<file path="src/rtl/uart_pkg.sv">
`default_nettype none
// ============================================================================
// Module      : uart_pkg
// Description : Shared types and helpers for the UART receive path.
//               - rx_state_t : receive sequencer states
//               - mid_count  : mid-bit tick count M for a given oversample
//               - cnt_width  : tick counter width for a given oversample
// Revision    : 1.0 - initial release
// ============================================================================
package uart_pkg;

    typedef enum logic [2:0] {
        IDLE   = 3'd0,
        START  = 3'd1,
        DATA   = 3'd2,
        PARITY = 3'd3,
        STOP   = 3'd4
    } rx_state_t;

    localparam int C_OVERSAMPLE_DFLT = 16;
    localparam int C_MID_DFLT        = C_OVERSAMPLE_DFLT / 2;
    localparam int C_CNT_W_DFLT      = $clog2(C_OVERSAMPLE_DFLT);

    // Centre of the bit cell, in oversample ticks.
    function automatic int mid_count(input int oversample);
        return oversample / 2;
    endfunction

    // Width of a counter spanning 0..oversample-1.
    function automatic int cnt_width(input int oversample);
        return $clog2(oversample);
    endfunction

endpackage
`default_nettype wire

</file>
<file path="src/rtl/sync_2ff.sv">
`default_nettype none
// ============================================================================
// Module      : sync_2ff
// Description : Two-flop synchronizer for a single asynchronous input.
//               RESET_VAL selects the value both flops take in reset so that
//               an idle-high line does not look like activity after reset.
// Ports       : clk   - destination clock
//               rst_n - asynchronous active-low reset
//               d     - asynchronous input
//               q     - synchronized output (2 clk latency)
// Revision    : 1.0 - initial release
// ============================================================================
module sync_2ff #(
    parameter logic RESET_VAL = 1'b0
) (
    input  logic clk,
    input  logic rst_n,
    input  logic d,
    output logic q
);

    logic r_meta;

    always_ff @(posedge clk or negedge rst_n) begin
        if (!rst_n) begin
            r_meta <= RESET_VAL;
            q      <= RESET_VAL;
        end else begin
            r_meta <= d;
            q      <= r_meta;
        end
    end

endmodule
`default_nettype wire

</file>
<file path="src/rtl/uart_rx_ctrl.sv">
`default_nettype none
// ============================================================================
// Module      : uart_rx_ctrl
// Description : UART receive sequencer driven by an oversample tick. Qualifies
//               the start bit, majority-samples each bit at mid-cell, checks
//               optional parity and the stop bit, and hands each byte to the
//               register block over a valid/ready interface.
// Ports       : clk, rst_n          - clock, asynchronous active-low reset
//               rx_tick             - OVERSAMPLE pulses per bit time
//               rxd                 - serial line, idle high
//               rx_data/rx_valid    - received byte, held until accepted
//               rx_ready            - consumer accept
//               frame_err           - stop bit was 0 for the byte in rx_data
//               parity_err          - parity mismatch for the byte in rx_data
//               overrun             - 1-clk pulse, completed byte dropped
//               busy                - sequencer not idle
// Revision    : 1.0 - initial release
// ============================================================================
module uart_rx_ctrl
    import uart_pkg::*;
#(
    parameter int DATA_BITS  = 8,
    parameter int PARITY_EN  = 0,
    parameter int PARITY_ODD = 0,
    parameter int OVERSAMPLE = 16
) (
    input  logic                 clk,
    input  logic                 rst_n,
    input  logic                 rx_tick,
    input  logic                 rxd,
    output logic [DATA_BITS-1:0] rx_data,
    output logic                 rx_valid,
    input  logic                 rx_ready,
    output logic                 frame_err,
    output logic                 parity_err,
    output logic                 overrun,
    output logic                 busy
);

    localparam int c_mid   = mid_count(OVERSAMPLE);
    localparam int c_cnt_w = cnt_width(OVERSAMPLE);
    localparam int c_idx_w = $clog2(DATA_BITS);

    localparam logic [c_cnt_w-1:0] c_cnt_mid_m1 = c_cnt_w'(c_mid - 1);
    localparam logic [c_cnt_w-1:0] c_cnt_mid    = c_cnt_w'(c_mid);
    localparam logic [c_cnt_w-1:0] c_cnt_mid_p1 = c_cnt_w'(c_mid + 1);
    localparam logic [c_cnt_w-1:0] c_cnt_last   = c_cnt_w'(OVERSAMPLE - 1);
    localparam logic [c_idx_w-1:0] c_idx_last   = c_idx_w'(DATA_BITS - 1);
    localparam logic               c_par_en     = (PARITY_EN != 0);
    localparam logic               c_par_odd    = (PARITY_ODD != 0);

    logic                 w_rxs;
    rx_state_t            r_state,  w_state_nxt;
    logic [c_cnt_w-1:0]   r_cnt,    w_cnt_nxt;
    logic [c_idx_w-1:0]   r_idx,    w_idx_nxt;
    logic [DATA_BITS-1:0] r_shift,  w_shift_nxt;
    logic                 r_smp0,   w_smp0_nxt;
    logic                 r_smp1,   w_smp1_nxt;
    logic                 r_armed,  w_armed_nxt;
    logic                 r_par_err, w_par_err_nxt;
    logic                 w_commit;
    logic                 w_maj;
    logic                 w_handshake;

    sync_2ff #(
        .RESET_VAL (1'b1)
    ) u_sync (
        .clk   (clk),
        .rst_n (rst_n),
        .d     (rxd),
        .q     (w_rxs)
    );

    // Third sample is taken live at count M+1, the first two are stored.
    assign w_maj       = (r_smp0 & r_smp1) | (r_smp0 & w_rxs) | (r_smp1 & w_rxs);
    assign w_handshake = rx_valid & rx_ready;

    always_ff @(posedge clk or negedge rst_n) begin
        if (!rst_n) begin
            r_state   <= IDLE;
            r_cnt     <= '0;
            r_idx     <= '0;
            r_shift   <= '0;
            r_smp0    <= 1'b0;
            r_smp1    <= 1'b0;
            r_armed   <= 1'b0;
            r_par_err <= 1'b0;
        end else begin
            r_state   <= w_state_nxt;
            r_cnt     <= w_cnt_nxt;
            r_idx     <= w_idx_nxt;
            r_shift   <= w_shift_nxt;
            r_smp0    <= w_smp0_nxt;
            r_smp1    <= w_smp1_nxt;
            r_armed   <= w_armed_nxt;
            r_par_err <= w_par_err_nxt;
        end
    end

    always_comb begin
        w_state_nxt   = r_state;
        w_cnt_nxt     = r_cnt;
        w_idx_nxt     = r_idx;
        w_shift_nxt   = r_shift;
        w_smp0_nxt    = r_smp0;
        w_smp1_nxt    = r_smp1;
        w_armed_nxt   = r_armed;
        w_par_err_nxt = r_par_err;
        w_commit      = 1'b0;

        if (rx_tick) begin
            if (r_state != IDLE) begin
                w_cnt_nxt = (r_cnt == c_cnt_last) ? '0 : r_cnt + 1'b1;
                if (r_cnt == c_cnt_mid_m1) w_smp0_nxt = w_rxs;
                if (r_cnt == c_cnt_mid)    w_smp1_nxt = w_rxs;
            end

            case (r_state)
                IDLE: begin
                    // Arming requires a high line first, so a held break
                    // cannot retrigger reception.
                    if (w_rxs) begin
                        w_armed_nxt = 1'b1;
                    end else if (r_armed) begin
                        w_state_nxt = START;
                        w_cnt_nxt   = '0;
                        w_armed_nxt = 1'b0;
                    end
                end
                START: begin
                    if (r_cnt == c_cnt_mid_p1 && w_maj) begin
                        w_state_nxt = IDLE;
                    end else if (r_cnt == c_cnt_last) begin
                        w_state_nxt = DATA;
                        w_idx_nxt   = '0;
                    end
                end
                DATA: begin
                    if (r_cnt == c_cnt_mid_p1) w_shift_nxt[r_idx] = w_maj;
                    if (r_cnt == c_cnt_last) begin
                        if (r_idx == c_idx_last) begin
                            w_state_nxt = c_par_en ? PARITY : STOP;
                        end else begin
                            w_idx_nxt = r_idx + 1'b1;
                        end
                    end
                end
                PARITY: begin
                    if (r_cnt == c_cnt_mid_p1) begin
                        w_par_err_nxt = w_maj ^ (^r_shift) ^ c_par_odd;
                    end
                    if (r_cnt == c_cnt_last) w_state_nxt = STOP;
                end
                STOP: begin
                    // Returning at mid-stop leaves half a bit to catch the
                    // next start edge.
                    if (r_cnt == c_cnt_mid_p1) begin
                        w_commit    = 1'b1;
                        w_state_nxt = IDLE;
                    end
                end
                default: w_state_nxt = IDLE;
            endcase
        end
    end

    always_ff @(posedge clk or negedge rst_n) begin
        if (!rst_n) begin
            rx_data    <= '0;
            rx_valid   <= 1'b0;
            frame_err  <= 1'b0;
            parity_err <= 1'b0;
            overrun    <= 1'b0;
            busy       <= 1'b0;
        end else begin
            overrun <= 1'b0;
            busy    <= (w_state_nxt != IDLE);
            if (w_commit) begin
                if (!rx_valid || w_handshake) begin
                    rx_data    <= r_shift;
                    frame_err  <= ~w_maj;
                    parity_err <= c_par_en & r_par_err;
                    rx_valid   <= 1'b1;
                end else begin
                    overrun <= 1'b1;
                end
            end else if (w_handshake) begin
                rx_valid <= 1'b0;
            end
        end
    end

endmodule
`default_nettype wire

</file>
<file path="config.mk">
export PLATFORM = ihp-sg13g2
export DESIGN_NAME = uart_rx_ctrl
export DESIGN_NICKNAME = d
export VERILOG_FILES = /design/src/rtl/uart_pkg.sv /design/src/rtl/sync_2ff.sv /design/src/rtl/uart_rx_ctrl.sv
export SDC_FILE = /design/constraint.sdc
export NUM_CORES = 1
export LEC_CHECK = 0
export BUFFER_PORTS_ARGS = -buffer_cell sg13g2_buf_2
export CORE_ASPECT_RATIO = 1.2
export CORE_MARGIN = 20
export CORE_UTILIZATION = 35
export CTS_BUF_LIST = sg13g2_buf_4
export CTS_CLUSTER_DIAMETER = 200
export CTS_CLUSTER_SIZE = 8
export DETAILED_ROUTE_END_ITERATION = 7
export PLACE_DENSITY = 0.5
export SYNTH_ARGS = -nofsm -noshare
export SYNTH_HDL_FRONTEND = slang
export SYNTH_SLANG_ARGS = --single-unit
</file>
<file path="constraint.sdc">
create_clock -name clk -period 2 [get_ports clk]
set_clock_uncertainty 0.1 [all_clocks]
set_input_delay 0.1 -clock clk [delete_from_list [all_inputs] [get_ports clk]]
set_output_delay 0.1 -clock clk [all_outputs]
set_load 0.005 [all_outputs]
</file>
==> metrics.yaml, run 1 <==
setup_path:
  criticalPathCategory: "flip-flop to flip-flop"
  start_kind: "flip-flop"
  cp_max_fo: 8
  critical_path_buf_inv_count: 1
  cp_slowest_cell: "dfrbpq_1"
  cp_cell_sequence: "nor2_2 > nand3_1 > or4_1 > nand2b_2 > buf_1 > mux2_1"
  cp-end-kind: "flip-flop"
  worst_ep_arrival_time_ps: 1470
  required_ps: 2010
  crit_path_start: "r_cnt[1]"
  critPathMaxStageDelay_ps: 240
  r2r_start: "r_cnt[1]"
  cp_top_family: "simple AND/OR/NAND/NOR gates"
global_routing:
  grt_pass1_wl_um: 7370
  grt_start_max_net_pins: 9
  grt_overflow: 0
  track_usage_pct: 3.95
  antenna_found_initial: 0
  grt_pass1_vias: 1189
clocking:
  cts_buffers: 9
  path_clk_slew_ps: 40
  clock_path_buffers: 2
  clock_latency_ps: 230
  cts_hold_buf: 3
  clock-root-buffer: "buf_4"
  htreeDepth: 3
  cts_resized: 0
  cts_num_sinks: 35
  cts_tree: "built"
  cts_setup_buffers: 0
cells_and_area:
  mostFrequentLayoutCells: "dfrbpq_1 (35), nand2_1 (22), mux2_1 (18)"
  diodes: 0
  final_common_cell: "dfrbpq_1"
  fin_nets: 191
  syn_to_final_growth_pct: 12.0
  layout-drive-gt1-share_pct: 16.9
timing:
  drv_fanout: 0
  holdWs_ps: 62.4
  min_period_over_period_pct: 73.0
  min_period_ps: 1460
  layout_setup_ws_ps: 539
  setup_tns_ps: 0
  tightest_slew_ps: 250
  max_freq_ghz: 0.685
  rsz0062_at_grt: "no"
  finalSetupViolations: 0
  drv_slew: 0
  slew_headroom_pct: 90.0
  hold_viol: 0
detailed_routing:
  routed-via-count: 1174
  wl_metal4_um: 154
  wl_metal3_um: 1860
  viasPerCell: 6.21
  drtAntennaViolNets: 0
  drt_wl_total_um: 4600
  firstDrtPassIters: 4
  initialDrtViolationCount: 82
  route.detailed.drc: 0
  wl_metal2_um: 2580
  wl_per_cell_um: 24.3
pwr:
  comb_power_share_pct: 10.7
  cellPowerDensity_nw_per_um2: 495
  intPower_mw: 1.31
  p_leak_nw: 300
  power_frac_clock_pct: 21.0
  seqPwrFrac_pct: 68.3
  vdd_ir_drop_max_mv: 2.96
  p_sw_share_pct: 20.1
  netSwitchingPower_mw: 0.329
floorplan:
  die_y_um: 141
  row_count: 25
  io_pins: 18
  taps: 0
  core_sq_um: 7890
  die_x_um: 124
  start_util_pct: 37.4
  dieArea_sq_um: 17400
min_path:
  hp-class: "primary input to flip-flop"
  hp-start: "rx_tick"
yosys:
  synth_mux_area_share_pct: 11.1
  synth_xor_area_share_pct: 0
  synth-compound-area-share_pct: 8.35
  yosys_warnings: 1
  synth.avg_cell_area_sq_um: 19.3
  syn_nets: 158
  synth_area_sq_um: 2950
  ys_seq_elements: 35
  synth_seq_area_share_pct: 58.0
  synth_comb_area_leader: "simple AND/OR/NAND/NOR gates"
  yosys.area_share.simple_pct: 19.0
  ys_types: 28
  synth_cells: 153
  ys.flop_type: "dfrbpq_1"
flow_run:
  drv_cap: 0
place:
  numPortBuffers: 16
  place_congestion: 0.471
  dp_hpwl_um: 3400
  dp_slack_ps: 562
run_status:
  status: "finished clean"
==> cell usage after synthesis, types with 2 or more instances <==
cell type	count	area, sq um
a21o_1	4	50.8
nor2_1	6	43.5
a22oi_1	3	32.5
inv_1	9	49.0
a21oi_1	7	63.5
nand2b_2	2	29.0
o21ai_1	11	99.8
nor2b_1	7	63.5
dfrbpq_1	35	1710
nand3_1	6	54.4
mux2_1	18	327
nor3_2	3	49.0
nand2_1	22	160
buf_1	2	14.5
nor3_1	2	18.1
nand2b_1	4	36.3
==> power groups by stage <==
stage                     Sequential [mW]  Combinational (mW)  Clock, mW
final                                1.12               0.175      0.345
after global routing                 1.12               0.199      0.388
after CTS                            1.12               0.178      0.358
after detailed placement             1.13               0.173          0
after global placement               1.12               0.170          0
after floorplan                      1.11               0.134          0
==> metal layers <==
layer	vias up	GRT usage (%)	part of all wire, %
Metal5	-	0	0
Metal4	0	0	3.4
Metal3	29	5.63	41
Metal2	523	10.9	56
Metal1	622	-	-
==> area by class of cell <==
| class | count | area [sq um] |
|---|---|---|
| sequential | 35 | 1710 |
| tie | 1 | 7.26 |
| multi-input combinational | 104 | 1140 |
| inverter | 9 | 49.0 |
| timing repair buffer | 26 | 245 |
| fill | 489 | 4580 |
| clock inverter | 5 | 27.2 |
| clock buffer | 9 | 131 |
==> cell families after synthesis <==
logic type,count (synthesis)
buffers and inverters,13
and+or+nand+nor,61
DFF,35
other,1
AOI/OAI and AO/OA,25
muxes,18
==> path summary, 6_finish.rpt <==
kind,endpoint,slack (ps),cells past startpoint
min in group asynchronous,u_sync.r_meta,300,2
worst min register to register,u_sync.q,100,0
worst max-delay path,rx_data[2],540,6
max in group asynchronous,u_sync.q,960,4
worst max register to register,rx_data[2],540,6
worst min-delay path,overrun,60,4
==> metrics by stage <==
step	power [mW]	instance area, sq um	utilization, %	cells
after detailed placement	1.30	3100	39.3	172
after floorplan	1.25	2950	-	153
after global routing	1.71	3310	41.9	189
final	1.64	3310	41.9	189
after global placement	1.29	3100	39.3	172
after CTS	1.65	3310	41.9	189
==> worst register-to-register path: stages (launching register included) <==
cell,delay [ps]
dfrbpq_1,240
nor2_2,100
nand3_1,160
or4_1,240
nand2b_2,130
buf_1,190
mux2_1,180
==> sequential cells by signal, summed over array words and instances (netlist names), 3 cells and up <==
register,cells
r_shift,8
rx_data,8
r_cnt,4
r_idx,3
r_state,3
Power figures use the tool's default switching activity.
==> run 2: changes to the inputs <==
--- a/config.mk
+++ b/config.mk
@@ -5,6 +5,7 @@
 export SDC_FILE = /design/constraint.sdc
 export NUM_CORES = 1
 export LEC_CHECK = 0
+export ABC_AREA = 1
 export BUFFER_PORTS_ARGS = -buffer_cell sg13g2_buf_2
 export CORE_ASPECT_RATIO = 1.2
 export CORE_MARGIN = 20
@@ -13,7 +14,7 @@
 export CTS_CLUSTER_DIAMETER = 200
 export CTS_CLUSTER_SIZE = 8
 export DETAILED_ROUTE_END_ITERATION = 7
-export PLACE_DENSITY = 0.5
+export PLACE_DENSITY = 0.52
 export SYNTH_ARGS = -nofsm -noshare
 export SYNTH_HDL_FRONTEND = slang
 export SYNTH_SLANG_ARGS = --single-unit
==> constraint.sdc (replaced) <==
create_clock -name clk -period 1.2 [get_ports clk]
set_clock_uncertainty 0.1 [all_clocks]
set_input_delay 0.06 -clock clk [delete_from_list [all_inputs] [get_ports clk]]
set_output_delay 0.06 -clock clk [all_outputs]
set_load 0.005 [all_outputs]
==> metrics.yaml, run 2 <==
setup_path:
  required_ps: 1210
  crit_path_end: "r_shift[7]"
  worst_ep_arrival_time_ps: 1190
  reg2reg_setup_slack_ps: 10
  crit_path_start: "r_cnt[1]"
  critPathMaxStageDelay_ps: 220
  worstReg2RegEnd: "r_shift[7]"
  cp-end-kind: "flip-flop"
  cp_top_family: "simple AND/OR/NAND/NOR gates"
  critical_path_buf_inv_count: 1
  cp.depth: 7
  cp_slowest_cell: "nand3_1"
  rr_worst_depth: 7
  criticalPathCategory: "flip-flop to flip-flop"
  r2r_start: "r_cnt[1]"
  cp_cell_sequence: "inv_1 > nand2_2 > nor3_2 > nand3_1 > nor2_1 > nor2_1 > a21oi_1"
  cp_max_fo: 5
  start_kind: "flip-flop"
  crit_top_cell: "nor2_1"
yosys:
  synth_seq_area_share_pct: 57.5
  synthTopCellsByCount: "nand2_1 (42), dfrbpq_1 (35), nor2_1 (24)"
  ys_seq_elements: 35
  synth_top_cell_by_area: "dfrbpq_1"
  synth_top_area_share_pct: 57.5
  yosys_warnings: 1
  ys.flop_type: "dfrbpq_1"
  synth_cells: 187
  synth_area_sq_um: 2980
  synth.avg_cell_area_sq_um: 16.0
  syn_nets: 192
  synthTopCellsByArea: "dfrbpq_1 (57%), nand2_1 (10%), o21ai_1 (6.7%), nor2_1 (5.8%), inv_1 (3.5%)"
  ys_types: 24
  yosysMostFrequentCell: "nand2_1"
pwr:
  seqPwrFrac_pct: 63.2
  netSwitchingPower_mw: 0.756
  intPower_mw: 2.36
  comb_power_share_pct: 18.7
  p_leak_nw: 310
  p_sw_share_pct: 24.3
  power_frac_clock_pct: 18.1
  vdd_ir_drop_max_mv: 21.5
  cellPowerDensity_nw_per_um2: 886
timing:
  drv_fanout: 0
  hold_viol: 0
  max_freq_ghz: 0.841
  layout_setup_ws_ps: 11.1
  drv_slew: 0
  tightest_slew_ps: 232
  finalSetupViolations: 0
  slew_headroom_pct: 90.8
  rsz0062_at_grt: "yes"
  min_period_ps: 1190
  min_period_over_period_pct: 99.1
floorplan:
  die_y_um: 141
  dieArea_sq_um: 17500
  io_pins: 18
  row_count: 26
  core_sq_um: 8260
  taps: 0
  die_x_um: 124
  start_util_pct: 36.1
clocking:
  clock-root-buffer: "buf_4"
  clock_path_buffers: 2
  cts_tree: "built"
  cts_num_sinks: 35
  path_clk_slew_ps: 40
  cts_buffers: 9
  htreeDepth: 3
  clock_latency_ps: 220
min_path:
  hp-class: "primary input to flip-flop"
detailed_routing:
  route.detailed.drc: 0
  wl_metal3_um: 2010
  wl_metal2_um: 2650
  initialDrtViolationCount: 59
  wl_metal4_um: 150
  drt_wl_total_um: 4820
  firstDrtPassIters: 4
  wl_per_cell_um: 20.2
  drtAntennaViolNets: 0
  routed-via-count: 1329
  viasPerCell: 5.56
global_routing:
  grt_pass1_wl_um: 7620
  grt_overflow: 0
  grt_start_max_net_pins: 9
  grt_pass1_vias: 1343
  track_usage_pct: 4.00
  antenna_found_initial: 0
place:
  dp_hpwl_um: 3560
  place_congestion: 0.473
  numPortBuffers: 16
  dp_slack_ps: 50.1
cells_and_area:
  fillCellCount: 528
  layout-drive-gt1-share_pct: 21.8
  fin_nets: 241
  post-route-util_pct: 42.6
  final_common_cell: "nand2_1"
  mostFrequentLayoutCells: "nand2_1 (41), dfrbpq_1 (31), inv_1 (24)"
  top_regs: "r_shift (8), rx_data (8), r_cnt (4)"
  diodes: 0
  syn_to_final_growth_pct: 17.9
flow_run:
  drv_cap: 0
run_status:
  status: "finished clean"
run 2: changes by cell type after synthesis, moves of 5 or more:
cell / change
nor3_1: +5
nor2b_1: -5
mux2_1: -16
nand2_1: +20
a21oi_1: -5
o21ai_1: +11
inv_1: +10
nor2_1: +18
run 2: timing repair:
action | 4_1_cts | 5_1_grt
hold buffers | 4 | 0
endpoints found under the hold margin | 5 | 0
setup buffers | 0 | 7
gates resized for setup | 0 | 13
endpoints found under the setup margin | 0 | 15
run 2: how the worst min path moves through the flow:
stage	from	endpoint	slack, ps	depth (start not counted)
after detailed placement	rxd	u_sync.r_meta	70	2
after floorplan	rxd	u_sync.r_meta	10	1
after global placement	rxd	u_sync.r_meta	70	2
final	rx_tick	r_cnt[0]	10	3
after CTS	rx_tick	r_cnt[0]	1	3
after global routing	rx_tick	r_cnt[0]	10	3
run 2: final cells by class:
type	count	area, sq um	share of cell area (%)
sequential	35	1720	49.0
tie	1	7.26	0.206
clock buffer	9	131	3.72
timing repair buffer	41	388	11.0
clock inverter	5	27.2	0.774
inverter	22	132	3.77
multi-input combinational	126	1110	31.5
run 2: power groups by stage:
stage          clock (mW)  combinational [mW]  sequential (mW)
4_1_cts             0.589               0.547             1.95
5_1_grt             0.629               0.667             1.99
3_3_place_gp            0               0.525             1.96
6_report            0.564               0.582             1.97
2_1_floorplan           0               0.407             1.94
3_5_place_dp            0               0.536             1.97
run 2: kinds of logic after synthesis:
logic type | synth area share, %
AO/OA/AOI/OAI | 8.21
buffers and inverters | 5.96
flip-flops | 57.5
multiplexers | 1.22
other | 0.243
AND/OR/NAND/NOR | 26.9
run 2: tightest hold or removal path, stage by stage:
cell	delay [ps]
buf_2	100
a21oi_1	90
nor3_1	40
run 2: routing by layer:
metal	up-vias	track usage [%]	part of all wire, %
Metal1	729	-	-
Metal2	578	9.75	55
Metal3	22	6.40	42
Metal4	0	0.355	3.1
Metal5	-	0	0
run 2: metrics by stage:
stage | std cells | hold WS [ps] | setup TNS, ps | power, mW | instance area, sq um
4_1_cts | 232 | 1.10 | 0 | 3.08 | 3420
3_3_place_gp | 214 | 69.8 | 0 | 2.49 | 3200
5_1_grt | 239 | 14.6 | -87.1 | 3.28 | 3520
2_1_floorplan | 187 | 10.8 | 0 | 2.35 | 2980
6_report | 239 | 9.94 | 0 | 3.12 | 3520
3_5_place_dp | 214 | 69.1 | 0 | 2.50 | 3200
==> run 3: changes to the inputs <==
==> constraint.sdc (replaced) <==
create_clock -name clk -period 1.2 [get_ports clk]
set_clock_uncertainty 0.1 [all_clocks]
set_input_delay 0.24 -clock clk [delete_from_list [all_inputs] [get_ports clk]]
set_output_delay 0.24 -clock clk [all_outputs]
set_load 0.005 [all_outputs]
==> metrics.yaml, run 3 (synthesis gave the netlist of run 2 again) <==
run_status:
  status: "finished clean"
cells_and_area:
  syn_to_final_growth_pct: 17.8
  mostFrequentLayoutCells: "nand2_1 (42), dfrbpq_1 (29), inv_1 (23)"
  final_common_cell: "nand2_1"
  top_regs: "r_shift (8), rx_data (8), r_cnt (4)"
  fin_nets: 242
  layout-drive-gt1-share_pct: 23.3
  diodes: 0
clocking:
  cts_tree: "built"
  cts_num_sinks: 35
  path_clk_slew_ps: 40
  cts_buffers: 9
  clock_latency_ps: 230
  htreeDepth: 3
  clock_path_buffers: 2
  clock-root-buffer: "buf_4"
global_routing:
  antenna_found_initial: 0
  track_usage_pct: 4.05
  grt_pass1_vias: 1262
  grt_start_max_net_pins: 9
  grt_overflow: 0
  grt_pass1_wl_um: 7600
timing:
  finalSetupViolations: 0
  tightest_slew_ps: 234
  max_freq_ghz: 0.866
  slew_headroom_pct: 90.7
  holdWs_ps: 94.2
  min_period_over_period_pct: 96.2
  drv_fanout: 0
  drv_slew: 0
  layout_setup_ws_ps: 45.7
  rsz0062_at_grt: "yes"
  min_period_ps: 1150
  hold_viol: 0
floorplan:
  start_util_pct: 36.1
  taps: 0
  dieArea_sq_um: 17500
  core_sq_um: 8260
  die_x_um: 124
  die_y_um: 141
  io_pins: 18
  row_count: 26
setup_path:
  start_kind: "flip-flop"
  required_ps: 1200
  cp_cell_sequence: "inv_4 > nand2_2 > nor3_2 > nand3_1 > buf_2 > nor2b_1 > nand2_1 > o21ai_1"
  worst_ep_arrival_time_ps: 1160
  criticalPathCategory: "flip-flop to flip-flop"
  critPathMaxStageDelay_ps: 200
  cp_max_fo: 5
  cp-end-kind: "flip-flop"
  cp_slowest_cell: "dfrbpq_2"
pwr:
  seqPwrFrac_pct: 62.6
  cellPowerDensity_nw_per_um2: 899
  intPower_mw: 2.39
  vdd_ir_drop_max_mv: 10.4
  power_frac_clock_pct: 17.8
  netSwitchingPower_mw: 0.773
  comb_power_share_pct: 19.6
  p_leak_nw: 307
  p_sw_share_pct: 24.5
place:
  numPortBuffers: 16
  dp_hpwl_um: 3630
  dp_slack_ps: -1.59
  place_congestion: 0.473
detailed_routing:
  route.detailed.drc: 0
  drt_wl_total_um: 5030
  viasPerCell: 5.71
  drtAntennaViolNets: 0
  firstDrtPassIters: 4
  initialDrtViolationCount: 92
  routed-via-count: 1370
  wl_per_cell_um: 20.9
flow_run:
  drv_cap: 0
min_path:
  hp-class: "flip-flop to flip-flop"
run 3: timing repair:
| action | in CTS | in global routing |
|---|---|---|
| hold buffers | 0 | 1 |
| setup buffers | 1 | 9 |
| endpoints found under the setup margin | 1 | 21 |
| pin swaps | 1 | 6 |
| endpoints found under the hold margin | 0 | 1 |
| resized for setup | 0 | 16 |
run 3: cell type report:
type / count / area, sq um
clock buffers: 9 / 131
flip-flops and latches: 35 / 1730
fillers: 532 / 4740
repair buffers: 42 / 381
inverters: 22 / 134
tie cells: 1 / 7.26
clock inverters: 5 / 27.2
multi-input cells: 126 / 1110
run 3: path summary, 6_finish.rpt:
path	start	to	slack, ps	cells after the start
max	r_cnt[2]	r_shift[2]	50	8
min	u_sync.r_meta	u_sync.q	90	0
max reg2reg	r_cnt[2]	r_shift[2]	50	8
min reg2reg	u_sync.r_meta	u_sync.q	90	0
max in group asynchronous	rst_n	r_cnt[3]	540	2
min in group asynchronous	rst_n	r_idx[0]	160	1
run 3: routing by layer:
layer / global-route usage [%] / vias to the layer above / share of wire [%] / wire length (um)
Metal1: - / 725 / - / -
Metal2: 11.2 / 612 / 56 / 2790
Metal3: 5.79 / 33 / 41 / 2040
Metal4: 0 / 0 / 4.0 / 199
Metal5: 0 / - / 0 / 0
run 3: critical path, delay by kind of cell (launching register included):
kind	cells	cell delay, ps
AOI/OAI and AO/OA	1	40
buffers and inverters	2	160
and+or+nand+nor	5	540
DFF	1	200
run 3: stage by stage:
step / area, sq um / setup TNS [ps] / total power, mW / util [%] / std cells
floorplan: 2980 / 0 / 2.35 / - / 187
finish: 3510 / 0 / 3.16 / 42.6 / 240
CTS: 3370 / 0 / 3.09 / 40.9 / 230
global route: 3510 / -43.9 / 3.32 / 42.6 / 240
global placement: 3210 / 0 / 2.50 / 38.9 / 215
detailed placement: 3210 / -1.59 / 2.52 / 38.9 / 215
run 3: power groups by stage:
| stage | clock network (mW) | registers (mW) | logic [mW] |
|---|---|---|---|
| 2_1_floorplan | 0 | 1.94 | 0.407 |
| 4_1_cts | 0.587 | 1.95 | 0.548 |
| 3_5_place_dp | 0 | 1.97 | 0.544 |
| 3_3_place_gp | 0 | 1.96 | 0.537 |
| 6_report | 0.564 | 1.98 | 0.619 |
| 5_1_grt | 0.637 | 1.99 | 0.692 |
